--- config.mk ---
export PLATFORM = ihp-sg13g2
export DESIGN_NAME = decoder_proj_formal_wrap
export DESIGN_NICKNAME = d
export VERILOG_FILES = /design/src/rtl/decoder_proj_pkg.sv /design/src/rtl/decoder_proj_seg7_lut.sv /design/src/rtl/decoder_proj_formal_wrap.sv
export SDC_FILE = /design/constraint.sdc
export NUM_CORES = 1
export LEC_CHECK = 0
export BUFFER_PORTS_ARGS = -buffer_cell sg13g2_buf_4
export CORE_UTILIZATION = 50
export CTS_CLUSTER_SIZE = 6
export DETAILED_ROUTE_END_ITERATION = 8
export PLACE_DENSITY = 0.77
export SETUP_SLACK_MARGIN = 0.15
export SYNTH_ARGS = -nofsm -noshare
export SYNTH_HDL_FRONTEND = slang
export SYNTH_SLANG_ARGS = --single-unit
--- constraint.sdc ---
create_clock -name clk -period 1.05 [get_ports clk]
set_input_delay 0.105 -clock clk [delete_from_list [all_inputs] [get_ports clk]]
set_output_delay 0.105 -clock clk [all_outputs]
set_load 0.01 [all_outputs]
--- src/rtl/decoder_proj_pkg.sv ---
// Shared definitions for the decoder_proj slot: io_in field layout, mode
// encoding, seven-segment glyphs and the hit-counter ceiling.
package decoder_proj_pkg;

    typedef enum logic [1:0] {
        MODE_ONEHOT = 2'd0,
        MODE_SEG7   = 2'd1,
        MODE_THERM  = 2'd2,
        MODE_BCD    = 2'd3
    } mode_e;

    localparam int V_LSB  = 0;
    localparam int V_W    = 4;
    localparam int EN_BIT = 4;
    localparam int M_LSB  = 5;
    localparam int M_W    = 2;

    // Active-high gfedcba, digit F in the top slot down to digit 0 at the bottom
    localparam logic [15:0][6:0] SEG7_TABLE = {
        7'h71, 7'h79, 7'h5E, 7'h39, 7'h7C, 7'h77, 7'h6F, 7'h7F,
        7'h07, 7'h7D, 7'h6D, 7'h66, 7'h4F, 7'h5B, 7'h06, 7'h3F
    };

    localparam logic [7:0] HITS_MAX = 8'hFF;

endpackage

--- src/rtl/decoder_proj_seg7_lut.sv ---
// Hex digit to seven-segment glyph, purely combinational.
module seg7_lut
    import decoder_proj_pkg::*;
(
    input  logic [3:0] digit,
    output logic [6:0] seg
);

    assign seg = SEG7_TABLE[digit];

endmodule

--- src/rtl/decoder_proj_formal_wrap.sv ---
// Registered multi-mode 4-bit decoder: one-hot, seven-segment, thermometer or
// BCD view of io_in, presented one clock after sampling, plus a hit counter.
module decoder_proj_formal_wrap
    import decoder_proj_pkg::*;
(
    input  logic        clk,
    input  logic        rst_n,
    input  logic [6:0]  io_in,
    output logic [15:0] io_out,
    output logic        valid,
    output logic [7:0]  hits
);

    logic [1:0]  rst_sync;
    logic        sample_en;
    logic [3:0]  value;
    logic        en;
    mode_e       mode;
    logic [6:0]  seg;
    logic [15:0] decoded;

    // Reset asserts asynchronously but releases through two flops, so the
    // datapath never starts on an edge that races the rst_n deassertion.
    always_ff @(posedge clk or negedge rst_n) begin
        if (!rst_n) rst_sync <= 2'b00;
        else        rst_sync <= {rst_sync[0], 1'b1};
    end

    assign sample_en = rst_sync[1];
    assign value     = io_in[V_LSB +: V_W];
    assign en        = io_in[EN_BIT];
    assign mode      = mode_e'(io_in[M_LSB +: M_W]);

    seg7_lut u_seg7 (
        .digit (value),
        .seg   (seg)
    );

    always_comb begin
        decoded = '0;
        unique case (mode)
            MODE_ONEHOT: decoded[value] = 1'b1;
            MODE_SEG7:   decoded[6:0]   = seg;
            MODE_THERM: begin
                for (int i = 0; i < 16; i++)
                    decoded[i] = (5'(i) <= {1'b0, value});
            end
            MODE_BCD: begin
                if (value >= 4'd10) begin
                    decoded[7:4] = 4'd1;
                    decoded[3:0] = value - 4'd10;
                end else begin
                    decoded[3:0] = value;
                end
            end
            default: decoded = '0;
        endcase
    end

    always_ff @(posedge clk or negedge rst_n) begin
        if (!rst_n) begin
            io_out <= '0;
            valid  <= 1'b0;
            hits   <= '0;
        end else if (sample_en) begin
            valid  <= en;
            io_out <= en ? decoded : '0;
            if (en && hits != HITS_MAX)
                hits <= hits + 8'd1;
        end
    end

`ifdef FORMAL
    cover property (@(posedge clk) valid && $past(io_in[M_LSB +: M_W]) == MODE_ONEHOT);
    cover property (@(posedge clk) valid && $past(io_in[M_LSB +: M_W]) == MODE_SEG7);
    cover property (@(posedge clk) valid && $past(io_in[M_LSB +: M_W]) == MODE_THERM);
    cover property (@(posedge clk) valid && $past(io_in[M_LSB +: M_W]) == MODE_BCD);
    cover property (@(posedge clk) hits == HITS_MAX);

    assert property (@(posedge clk) disable iff (!rst_n)
        ($past(sample_en) && $past(en) && $past(io_in[M_LSB +: M_W]) == MODE_ONEHOT)
            |-> $onehot(io_out));
    assert property (@(posedge clk) !valid |-> io_out == '0);
`endif

endmodule

; Word level (Yosys, flattened, before mapping)
; Memories as Yosys holds them, arrays and structs flattened.
; Index checks and enable logic that the tools add are counted.
[totals]
register_bits = 27
latchBits = 0
mem_bits_rw = 0
rom_bits = 112
inputBits = 9
output_inout_bits = 25
mem_count = 1
[op_classes]
addsub = 2
mul = 0
div_mod_pow = 0
n_lt_le_gt_ge = 18
n_eq_ne = 4
shifts = 0
muxes = 9
n_bitwise = 0
n_reduce_logical = 4
[memory_table]
columns = memory, words, word_bits, rd, rd_ports_with_merged_regs, wr, line
row1 = (no name shown), 16, 7, 1, 0, 0, decoder_proj_seg7_lut.sv:9  ; assign seg = SEG7_TABLE[digit];
[op_table]
columns = cell, n
row1 = 4-bit less-or-equal comparator (first input constant), 8
row2 = 7-bit case mux with 4 select lines, 1
row3 = 3-bit by 4-bit less-or-equal comparator with 1-bit output (first input constant), 4
row4 = 16-bit two-way mux, 1
row5 = 8-bit case mux with 2 select lines, 1
row6 = 8-bit by 1-bit adder with 8-bit output (second input constant), 1
row7 = 2-bit by 4-bit less-or-equal comparator with 1-bit output (first input constant), 2
row8 = 8-bit != test (second input constant), 1
row9 = 7-bit two-way mux, 1
row10 = 4-bit by 5-bit less-than comparator with 1-bit output (second input constant), 1
row11 = 1-bit demux with 4-bit select, 1
row12 = 2-bit equality test (second input constant), 2
row13 = 4-bit by 1-bit >= comparator with 1-bit output (second input constant), 1
row14 = 4-bit >= comparator (second input constant), 1
row15 = 1-bit by 4-bit less-or-equal comparator with 1-bit output (first input constant), 1
row16 = 4-bit two-way mux, 1
row17 = 4-bit subtractor (second input constant), 1
row18 = 1-bit case mux with 3 select lines, 1
row19 = 2-bit by 1-bit equality test with 1-bit output (second input constant), 1
row20 = 1-bit logical AND, 2
row21 = 2-bit logical NOT, 1
row22 = 1-bit two-way mux, 2
row23 = 2-bit AND reduction, 1

; Depth between registers and ports, before layout
; Gate-level depths: netlist of the first run.
[logic_depth]
ltp_word = 6
mapped_depth = 6
mapped_depth_nobuf = 4

; By module
; A second synthesis of the first run with hierarchy kept.
[hier_totals]
hier_cells = 195
hier_area_um2 = 2953.4
[modules_own_cells]
columns = mod, instances, cells_per_inst, area_each_um2, seq_area_each_um2
row1 = decoder_proj_formal_wrap, 1, 162, 2570.7, 1322.7
row2 = seg7_lut, 1, 33, 382.8, 0.0

; Least setup slack after synthesis of the first run
; Ideal clock, no wire load.
[synth_path]
kind = register to register
start = reg rst_sync[1]
end = reg hits[6]
setup_time_ns = 0.122
arrival_ns = 0.907
slack_ns = 0.021
stages_incl_launch_ff = 6
cell_sequence = dfrbpq_1 -> buf_8 -> and4_2 -> nor2b_2 -> and3_1 -> mux2_1
[synth_between]
elab_chain_len = 1
[synth_rtl]
columns = item, line
row1 = from (decl), decoder_proj_formal_wrap.sv:14  ; logic [1:0] rst_sync;
row2 = from (signal assigned), decoder_proj_formal_wrap.sv:26  ; else rst_sync <= {rst_sync[0], 1'b1};
row3 = 2-bit AND reduction (no line), n/a
row4 = to (signal assigned), decoder_proj_formal_wrap.sv:69  ; hits <= hits + 8'd1;
row5 = to (decl), decoder_proj_formal_wrap.sv:11  ; output logic [7:0] hits
; No other way between the ends.
; A chain may end at the register's enable or synchronous reset.

; Worst setup path after layout of the first run
; Same ends and word-level chain as after synthesis.

==> results of run 1 <==
registers in the layout (all words and copies together) (netlist names):
name	count
valid	1
rst_sync	2
io_out	16
hits	8
layer usage:
layer	track usage, %	up-vias
Metal1	-	847
Metal3	11.0	66
Metal2	19.1	737
Metal4	0.155	0
Metal5	0	-
synthesized netlist by cell type, types with 3 or more instances:
| library cell | count | share of area, % |
|---|---|---|
| nand3_1 | 3 | 0.93 |
| and3_1 | 4 | 1.7 |
| nor2b_1 | 7 | 2.2 |
| inv_1 | 12 | 2.2 |
| nor2_1 | 13 | 3.2 |
| nand2b_1 | 8 | 2.5 |
| or2_1 | 4 | 1.2 |
| a21o_1 | 9 | 3.9 |
| o21ai_1 | 22 | 6.8 |
| and2_1 | 3 | 0.93 |
| nand4_1 | 3 | 1.1 |
| nor3_1 | 11 | 3.4 |
| dfrbpq_1 | 27 | 45 |
| a21oi_1 | 18 | 5.6 |
| buf_1 | 12 | 3.0 |
| a221oi_1 | 8 | 4.0 |
| nand2_1 | 16 | 4.0 |
worst reg2reg max path, stage by stage (launching register included):
cell and delay [ns]:
dfrbpq_2 0.20, and4_2 0.18, nor2b_2 0.14, and3_1 0.15, mux2_1 0.16
worst paths after layout:
path | endpoint | slack [ns] | depth (start not counted)
min reg2reg | rst_sync[1] | 0.20 | 0
max in group asynchronous | io_out[2] | 0.66 | 2
max | hits[6] | 0.11 | 4
min | io_out[5] | 0.12 | 1
min in group clk | io_out[0] | 0.18 | 4
max reg2reg | hits[6] | 0.11 | 4
placed cells by master, fill, tap and decap left out, drive strengths merged:
cell type,count
inv,13
nor2,13
xnor2,1
nor3,11
or2,4
tiehi,1
a21o,9
a22oi,1
nand2,16
dfrbpq,27
o21ai,22
nand3,3
nand2b,8
a221oi,8
nor2b,8
buf,79
nor4,2
mux2,3
or4,2
and2,3
nand4,3
nand3b,2
and4,2
and3,4
a21oi,18
final cells by class:
type / instances / share of cell area, %
clock buffer: 5 / 1.95
multi-input combinational: 143 / 38.4
sequential: 27 / 35.6
inverter: 12 / 1.75
timing repair buffer: 74 / 22.0
clock inverter: 1 / 0.146
tie: 1 / 0.195
repair_timing:
item	4_1_cts	5_1_grt
setup endpoints to repair	20	20
setup buffers	5	0
resized for setup	3	7
pin swaps	2	0
report_power, final:
group	total, mW	internal, mW	switching, mW
clock	0.387	0.179	0.208
sequential	1.65	1.57	0.0827
combinational	0.536	0.286	0.250
total	2.58	2.04	0.540
kinds of logic after synthesis:
kind of cell | Yosys count | share of synthesized area (%)
AND/OR/NAND/NOR | 81 | 25.2
multiplexers | 3 | 1.98
XOR/XNOR | 1 | 0.495
buffers and inverters | 26 | 6.31
AO/OA/AOI/OAI | 58 | 20.6
other | 1 | 0.248
flip-flops | 27 | 45.1
==> flow_summary.json, run 1 <==
{
  "status": "finished clean",
  "die_area_sq_um": 12400,
  "yosysWarnings": 1,
  "number_of_antenna_violations_at_the_first_check_in_global_routing": 0,
  "worstSkewPairLatency_ns": 0.19,
  "syn2layout_area_growth_pct": 27.2,
  "route.detailed.drc": 0,
  "nWellTaps": 0,
  "cts_max_path_buffers": 2,
  "dpl.hpwl_mm": 4.84,
  "grt_first_pass_wirelength_mm": 10.3,
  "crit_start": "rst_sync[1]",
  "synth_fp_nets": 206,
  "max_slew_margin_pct": 91.1,
  "crit_path_start_kind": "register",
  "wire_per_inst_microns": 23.2,
  "metal2Wirelength_mm": 3.05,
  "synthesized_instance_count": 197,
  "die_h_microns": 112,
  "numPortBuffers": 33,
  "hold_path_class": "in -> async",
  "report.final.hold_viol_count": 0,
  "clock.fmax_ghz": 1.07,
  "post_route_cells_drive_above_1_share_pct": 21.3,
  "clkTransAtPathRegs_ns": 0.05,
  "post_cts_hold_buffer_count": 0,
  "cts_inserted_buffers": 5,
  "slowest_stage": "dfrbpq_2",
  "fanout_violations": 0,
  "worst-endpoint-arrival_ns": 1.02,
  "ys_seq_area_share_pct": 45.1,
  "clockRootBuffer": "buf_4",
  "irDropWorstVdd_mv": 7.66,
  "boundaryPins": 34,
  "seqCellArea_sq_um": 1330,
  "cts_sink_count": 27,
  "netlist_area_sq_um": 2930,
  "timing.critical_path.required_ns": 1.13,
  "finalNonFillerCells": 263,
  "layout.filler_cells": 269,
  "dp.cells": 252,
  "grt_pass1_vias": 1642,
  "start_util_pct": 53.8,
  "cts.htree.levels": 2,
  "cp-end-kind": "register",
  "p_per_area_nw_per_um2": 691,
  "synth_top_flop_cell": "dfrbpq_1",
  "placement.cell_area_sq_um": 3570,
  "crit_family": "simple AND/OR/NAND/NOR gates",
  "top_signal_layer_used": "Metal4",
  "worst_r2r_startpoint": "rst_sync[1]",
  "detailroute.wirelength.metal3_mm": 2.71,
  "hold_slack_ns": 0.116,
  "antenna_cells_inserted": 0,
  "finalWorstPathRequiredPeriod_ns": 0.937,
  "max-cap-violations": 0,
  "grt_start_max_net_pins": 9,
  "fin_area_sq_um": 3730,
  "totalWireLength_mm": 6.09,
  "drt-initial-drc-count": 219,
  "yosys_register_bits": 27,
  "core_rows": 19,
  "die-width_microns": 112,
  "critical_path_buf_inv_count": 0,
  "tritoncts": "built",
  "ant_nets": 0,
  "cpPeakStageDelay_ns": 0.20,
  "route.vias.total": 1650,
  "vias_per_cell": 6.27,
  "groute.usage.overall_pct": 7.29,
  "critical_path.cell_chain": "and4_2 > nor2b_2 > and3_1 > mux2_1",
  "globalRoute.totalOverflow": 0,
  "timing.clock.skew_ns": 0.00295,
  "dr_wl_metal4_microns": 325,
  "globalplace.congestion": 0.491,
  "power_leakage_nw": 132,
  "cp_max_fo": 3,
  "syn_area_per_cell_sq_um": 14.9,
  "final_max_slew_viol_count": 0,
  "setup_total_negative_slack_ns": 0,
  "post_synth_num_cell_types": 30,
  "tightestPinTransition_ns": 0.224,
  "multi_input_area_sq_um": 1430,
  "core_area_sq_um": 5450,
  "post-route-worst-setup-slack_ns": 0.113,
  "worstSetupPathType": "reg -> reg",
  "first_pass_detailed_route_iteration_total": 4,
  "report.power.total_mw": 2.58,
  "fin_crit_sh_pct": 89.2,
  "grt_setup_unrepaired": "yes",
  "report.final.setup_viol": 0,
  "design.final.nets": 273,
  "final_util_pct": 68.5,
  "place_worst_setup_slack_ns": 0.0435
}
(Power assumes the default switching activity.)
==> inputs of run 2 (changes only) <==
--- a/config.mk
+++ b/config.mk
@@ -5,6 +5,7 @@
 export SDC_FILE = /design/constraint.sdc
 export NUM_CORES = 1
 export LEC_CHECK = 0
+export ABC_AREA = 1
 export BUFFER_PORTS_ARGS = -buffer_cell sg13g2_buf_4
 export CORE_UTILIZATION = 50
 export CTS_CLUSTER_SIZE = 6
==> run 2 against run 1 <==
Against the previous run:
- die area decreased by 1.6%
- critical path depth increased by 2
- fmax increased by 0.53%
- routed wire length decreased by 3.7%
- register-to-register slack about the same
- cell count increased by 8.0%
- sequential cell count unchanged
- sequential share of layout area increased by 1.0 points
- global-route usage decreased by 0.34 points
- worst setup slack improved by 0.0049 ns
- synthesized area decreased by 2.3%
- largest cell class unchanged
==> flow_summary.json, run 2 <==
{
  "fin_crit_sh_pct": 88.7,
  "max_slew_margin_pct": 90.9,
  "finalWorstPathRequiredPeriod_ns": 0.932,
  "final_util_pct": 67.0,
  "post-route-worst-setup-slack_ns": 0.118,
  "critical_path_cell_count": 6,
  "report.final.hold_viol_count": 0,
  "clkTransAtPathRegs_ns": 0.05,
  "wire_per_inst_microns": 20.7,
  "vias_per_cell": 5.70,
  "largest_register_ff_count": 16,
  "die_h_microns": 111,
  "status": "finished clean",
  "cpPeakStageDelay_ns": 0.19,
  "largest_register": "io_out",
  "nWellTaps": 0,
  "worstSetupPathType": "reg -> reg",
  "cts_max_path_buffers": 2,
  "report.power.total_mw": 2.44,
  "hold_path_class": "in -> async",
  "crit_path_start_kind": "register",
  "power_leakage_nw": 128,
  "cts.htree.levels": 2,
  "slowest_stage": "dfrbpq_2",
  "placement.cell_area_sq_um": 3500,
  "drt-initial-drc-count": 161,
  "grt_pass1_vias": 1678,
  "grt_setup_unrepaired": "yes",
  "timing.critical_path.required_ns": 1.13,
  "die_area_sq_um": 12300,
  "clockRootBuffer": "buf_4",
  "ys_top_cells_by_count": "nand2_1, inv_1, dfrbpq_1",
  "cp-end-kind": "register",
  "clock.fmax_ghz": 1.07,
  "timing.clock.skew_ns": 0.00678,
  "final_max_slew_viol_count": 0,
  "grt_first_pass_wirelength_mm": 9.71,
  "number_of_antenna_violations_at_the_first_check_in_global_routing": 0,
  "die-width_microns": 111,
  "layout_common_cells": "nand2_1, buf_4, inv_1, buf_1, dfrbpq_1",
  "fanout_violations": 0,
  "yosysWarnings": 1,
  "worst-endpoint-arrival_ns": 1.01,
  "ys_seq_area_share_pct": 46.2,
  "layout_commonest_cell": "nand2_1",
  "report.final.setup_viol": 0,
  "synth_area_leaders": "dfrbpq_1, nand2_1, nand3_1",
  "route.vias.total": 1620,
  "r2r_cells": 6,
  "ant_nets": 0,
  "synth_top_flop_cell": "dfrbpq_1",
  "globalRoute.totalOverflow": 0,
  "synth_fp_nets": 228,
  "critical_path.cell_chain": "nand3_1 > nor3_2 > nand3_1 > nand2_2 > nand3_1 > nand2_1",
  "place_worst_setup_slack_ns": -0.00272,
  "most_common_cell_in_the_synthesized_netlist": "nand2_1",
  "grt_start_max_net_pins": 9,
  "totalWireLength_mm": 5.87,
  "irDropWorstVdd_mv": 5.25,
  "route.detailed.drc": 0,
  "antenna_cells_inserted": 0,
  "tightestPinTransition_ns": 0.228,
  "syn2layout_area_growth_pct": 26.5,
  "numPortBuffers": 33,
  "dpl.hpwl_mm": 4.73,
  "boundaryPins": 34,
  "globalplace.congestion": 0.472,
  "p_per_area_nw_per_um2": 672,
  "core_rows": 19,
  "cts_sink_count": 27,
  "largest_registers": "io_out x16, hits x8, rst_sync x2",
  "cp_common_cell": "nand3_1",
  "tritoncts": "built",
  "yosys_register_bits": 27,
  "cp_max_fo": 7,
  "crit_family": "simple AND/OR/NAND/NOR gates",
  "post_synth_num_cell_types": 21,
  "post_route_cells_drive_above_1_share_pct": 16.9,
  "synth_top_area_share_pct": 46.2,
  "netlist_area_sq_um": 2860,
  "core_area_sq_um": 5410,
  "groute.usage.overall_pct": 6.95,
  "worstSkewPairLatency_ns": 0.20,
  "fin_area_sq_um": 3630,
  "syn_area_per_cell_sq_um": 13.1,
  "netlist.top_cell.by_area": "dfrbpq_1",
  "max-cap-violations": 0,
  "critical_path_buf_inv_count": 0,
  "cts_inserted_buffers": 5,
  "design.final.nets": 292,
  "start_util_pct": 52.9,
  "first_pass_detailed_route_iteration_total": 4,
  "synthesized_instance_count": 219
}
==> run 2: cell count changes after synthesis, moves of 5 or more <==
cell | before | now
nand3_1 | 3 | 21
nand2_1 | 16 | 53
inv_1 | 12 | 28
a22oi_1 | 1 | 6
a21o_1 | 9 | 1
a221oi_1 | 8 | 0
buf_1 | 12 | 2
nand2b_1 | 8 | 1
nor2_1 | 13 | 23
nor3_1 | 11 | 6
==> run 2: layer usage <==
layer | vias to the layer above | wire, microns | GRT usage (%)
Metal1 | 868 | - | -
Metal2 | 728 | 3040 | 17.4
Metal3 | 24 | 2680 | 11.2
Metal4 | 0 | 146 | 0
Metal5 | - | 0 | 0
==> run 2: worst paths after layout <==
path,from,endpoint,slack [ns]
max reg2reg,hits[0],hits[0],0.12
min in group clk,io_in[5],io_out[7],0.19
max,hits[0],hits[0],0.12
min,rst_n,io_out[8],0.11
min reg2reg,rst_sync[0],rst_sync[1],0.20
max in group asynchronous,rst_n,hits[7],0.64
==> run 2: cells by family (layout without fill, tap and decap cells) <==
group	after synthesis	count (layout)	synth area share, %
AOI/OAI and AO/OA	42	42	13.8
xor gates and xnor gates	3	3	1.52
and+or+nand+nor	114	114	31.9
buffers and inverters	32	97	6.40
DFF	27	27	46.2
other	1	1	0.253
==> run 2: cell type report <==
class / count / area (sq um)
Multi-Input combinational cell: 159 / 1360
Timing Repair Buffer: 60 / 679
Sequential cell: 27 / 1330
Tie cell: 1 / 7.26
Inverter: 29 / 160
Clock buffer: 7 / 87.1
Fill cell: 297 / 1790
Clock inverter: 1 / 5.44
==> run 2: power by group <==
group / total [mW] / switching, mW / internal, mW
clock network: 0.413 / 0.213 / 0.200
registers: 1.56 / 0.0390 / 1.52
logic: 0.463 / 0.245 / 0.218
==> run 2: per-stage QoR <==
step	hold slack, ns	setup TNS, ns	std cells
2_1_floorplan	0.184	-0.00532	219
5_1_grt	0.0991	0	284
6_report	0.109	0	284
4_1_cts	0.105	0	284
3_3_place_gp	0.191	0	273
3_5_place_dp	0.187	-0.00272	273
==> run 2: what timing repair did <==
| action | 4_1_cts | 5_1_grt |
|---|---|---|
| setup buffers | 3 | 0 |
| setup endpoints to repair | 8 | 9 |
| resized for setup | 2 | 1 |
| pin swaps | 5 | 1 |
| hold endpoints to repair | 0 | 0 |
| hold buffers | 0 | 0 |
==> inputs of run 3 (changes only) <==
--- a/config.mk
+++ b/config.mk
@@ -7,6 +7,8 @@
 export LEC_CHECK = 0
 export ABC_AREA = 1
 export BUFFER_PORTS_ARGS = -buffer_cell sg13g2_buf_4
+export CAP_MARGIN = 20
+export CORE_ASPECT_RATIO = 0.75
 export CORE_UTILIZATION = 50
 export CTS_CLUSTER_SIZE = 6
 export DETAILED_ROUTE_END_ITERATION = 8
==> run 3 against run 2 <==
Against the previous run:
- clock skew fell by 0.0012 ns
- clock-buffer cell count stayed put
- non-clock buffer count is 6 higher
- first-iteration DRC count decreased by 37%
- critical endpoint is now hits[2]
- largest power group unchanged
- highest routed layer unchanged
==> flow_summary.json, run 3 (synthesis gave the netlist of run 2 again) <==
{
  "dp.cells": 276,
  "clock.fmax_ghz": 1.07,
  "worst-endpoint-arrival_ns": 1.01,
  "globalRoute.totalOverflow": 0,
  "cts_max_path_buffers": 2,
  "largest_register": "io_out",
  "dpl.hpwl_mm": 4.94,
  "cts.htree.levels": 2,
  "boundaryPins": 34,
  "worstSetupPathType": "reg -> reg",
  "report.final.hold_viol_count": 0,
  "critical_path.cell_chain": "nand3_1 > nor3_2 > nand3_1 > nand2_2 > nand3_1 > nand2_1",
  "grt_pass1_vias": 1719,
  "design.final.nets": 298,
  "timing.critical_path.required_ns": 1.13,
  "fin_crit_sh_pct": 88.8,
  "largest_register_ff_count": 16,
  "detailroute.wirelength.metal3_mm": 3.24,
  "number_of_antenna_violations_at_the_first_check_in_global_routing": 0,
  "numPortBuffers": 33,
  "grt_setup_unrepaired": "yes",
  "nWellTaps": 0,
  "tightestPinTransition_ns": 0.205,
  "cpPeakStageDelay_ns": 0.19,
  "grt_first_pass_wirelength_mm": 9.87,
  "tritoncts": "built",
  "layout_common_cells": "nand2_1, buf_4, buf_1, inv_1, dfrbpq_1",
  "start_util_pct": 54.5,
  "finalWorstPathRequiredPeriod_ns": 0.932,
  "worstSkewPairLatency_ns": 0.20,
  "die_h_microns": 101,
  "cp-end-kind": "register",
  "drt-initial-drc-count": 102,
  "power_leakage_nw": 119,
  "timing.clock.skew_ns": 0.00559,
  "die-width_microns": 122,
  "die_area_sq_um": 12300,
  "post_route_cells_drive_above_1_share_pct": 16.9,
  "final_max_slew_viol_count": 0,
  "max-cap-violations": 0,
  "antenna_cells_inserted": 0,
  "core_rows": 16,
  "finalNonFillerCells": 290,
  "hold_path_class": "in -> async",
  "totalWireLength_mm": 6.19,
  "cp_common_cell": "nand3_1",
  "report.final.setup_viol": 0,
  "route.detailed.drc": 0,
  "clockRootBuffer": "buf_4",
  "dr_wl_metal4_microns": 113,
  "grt_start_max_net_pins": 9,
  "route.vias.total": 1650,
  "syn2layout_area_growth_pct": 28.1,
  "fanout_violations": 0,
  "globalplace.congestion": 0.485,
  "crit_path_start_kind": "register",
  "slowest_stage": "dfrbpq_2",
  "layout_commonest_cell": "nand2_1",
  "metal2Wirelength_mm": 2.84,
  "clkTransAtPathRegs_ns": 0.05,
  "groute.usage.overall_pct": 7.15,
  "ant_nets": 0,
  "cts_inserted_buffers": 5,
  "status": "finished clean",
  "vias_per_cell": 5.69,
  "irDropWorstVdd_mv": 10.2,
  "setup_total_negative_slack_ns": 0,
  "p_per_area_nw_per_um2": 671,
  "largest_registers": "io_out x16, hits x8, rst_sync x2",
  "cp_max_fo": 7,
  "report.power.total_mw": 2.46,
  "core_area_sq_um": 5250,
  "wire_per_inst_microns": 21.4,
  "cts_sink_count": 27,
  "first_pass_detailed_route_iteration_total": 4,
  "max_slew_margin_pct": 91.8
}
==> run 3: path summary, 6_finish.rpt <==
check | start | to | depth (start not counted) | slack (ns)
worst max-delay path | hits[1] | hits[2] | 6 | 0.12
max in group asynchronous | rst_n | hits[4] | 2 | 0.67
worst max register to register | hits[1] | hits[2] | 6 | 0.12
worst min-delay path | rst_n | hits[5] | 1 | 0.12
min in group clk | io_in[4] | valid | 4 | 0.18
worst min register to register | rst_sync[0] | rst_sync[1] | 0 | 0.19
==> run 3: metal layers <==
layer,share of wire (%),vias to the layer above,track usage [%]
Metal1,-,883,-
Metal2,46,729,16.1
Metal3,52,38,13.0
Metal4,1.8,0,0
Metal5,0,-,0
==> run 3: power by group <==
part           internal (mW)  total (mW)  switching [mW]
clock                  0.200       0.417           0.217
combinational          0.223       0.486           0.262
sequential              1.52        1.56          0.0373
==> run 3: cell type report <==
type	instances	area, sq um
Fill cell	270	1580
Multi-Input combinational cell	159	1360
Sequential cell	27	1330
Timing Repair Buffer	66	720
Inverter	29	163
Clock buffer	7	87.1
Tie cell	1	7.26
Clock inverter	1	5.44
==> run 3: per-stage QoR <==
step / hold slack (ns) / util (%) / setup WS, ns / instance area (sq um)
detailed placement: 0.188 / 67.1 / 0.0403 / 3530
floorplan: 0.184 / - / -0.00134 / 2870
CTS: 0.119 / 69.4 / 0.142 / 3650
global route: 0.111 / 69.9 / 0.0450 / 3670
finish: 0.116 / 69.9 / 0.118 / 3670
global placement: 0.185 / 67.1 / 0.0508 / 3530
==> run 3: timing repair <==
action / CTS / global route
setup buffers: 4 / 2
setup endpoints to repair: 7 / 18
hold buffers: 0 / 0
gates resized for setup: 1 / 3
pin swaps: 4 / 1
==> run 3: critical path, delay by kind of cell (launching register included) <==
kind	cells	cell delay [ns]
flops	1	0.19
simple gates	6	0.62
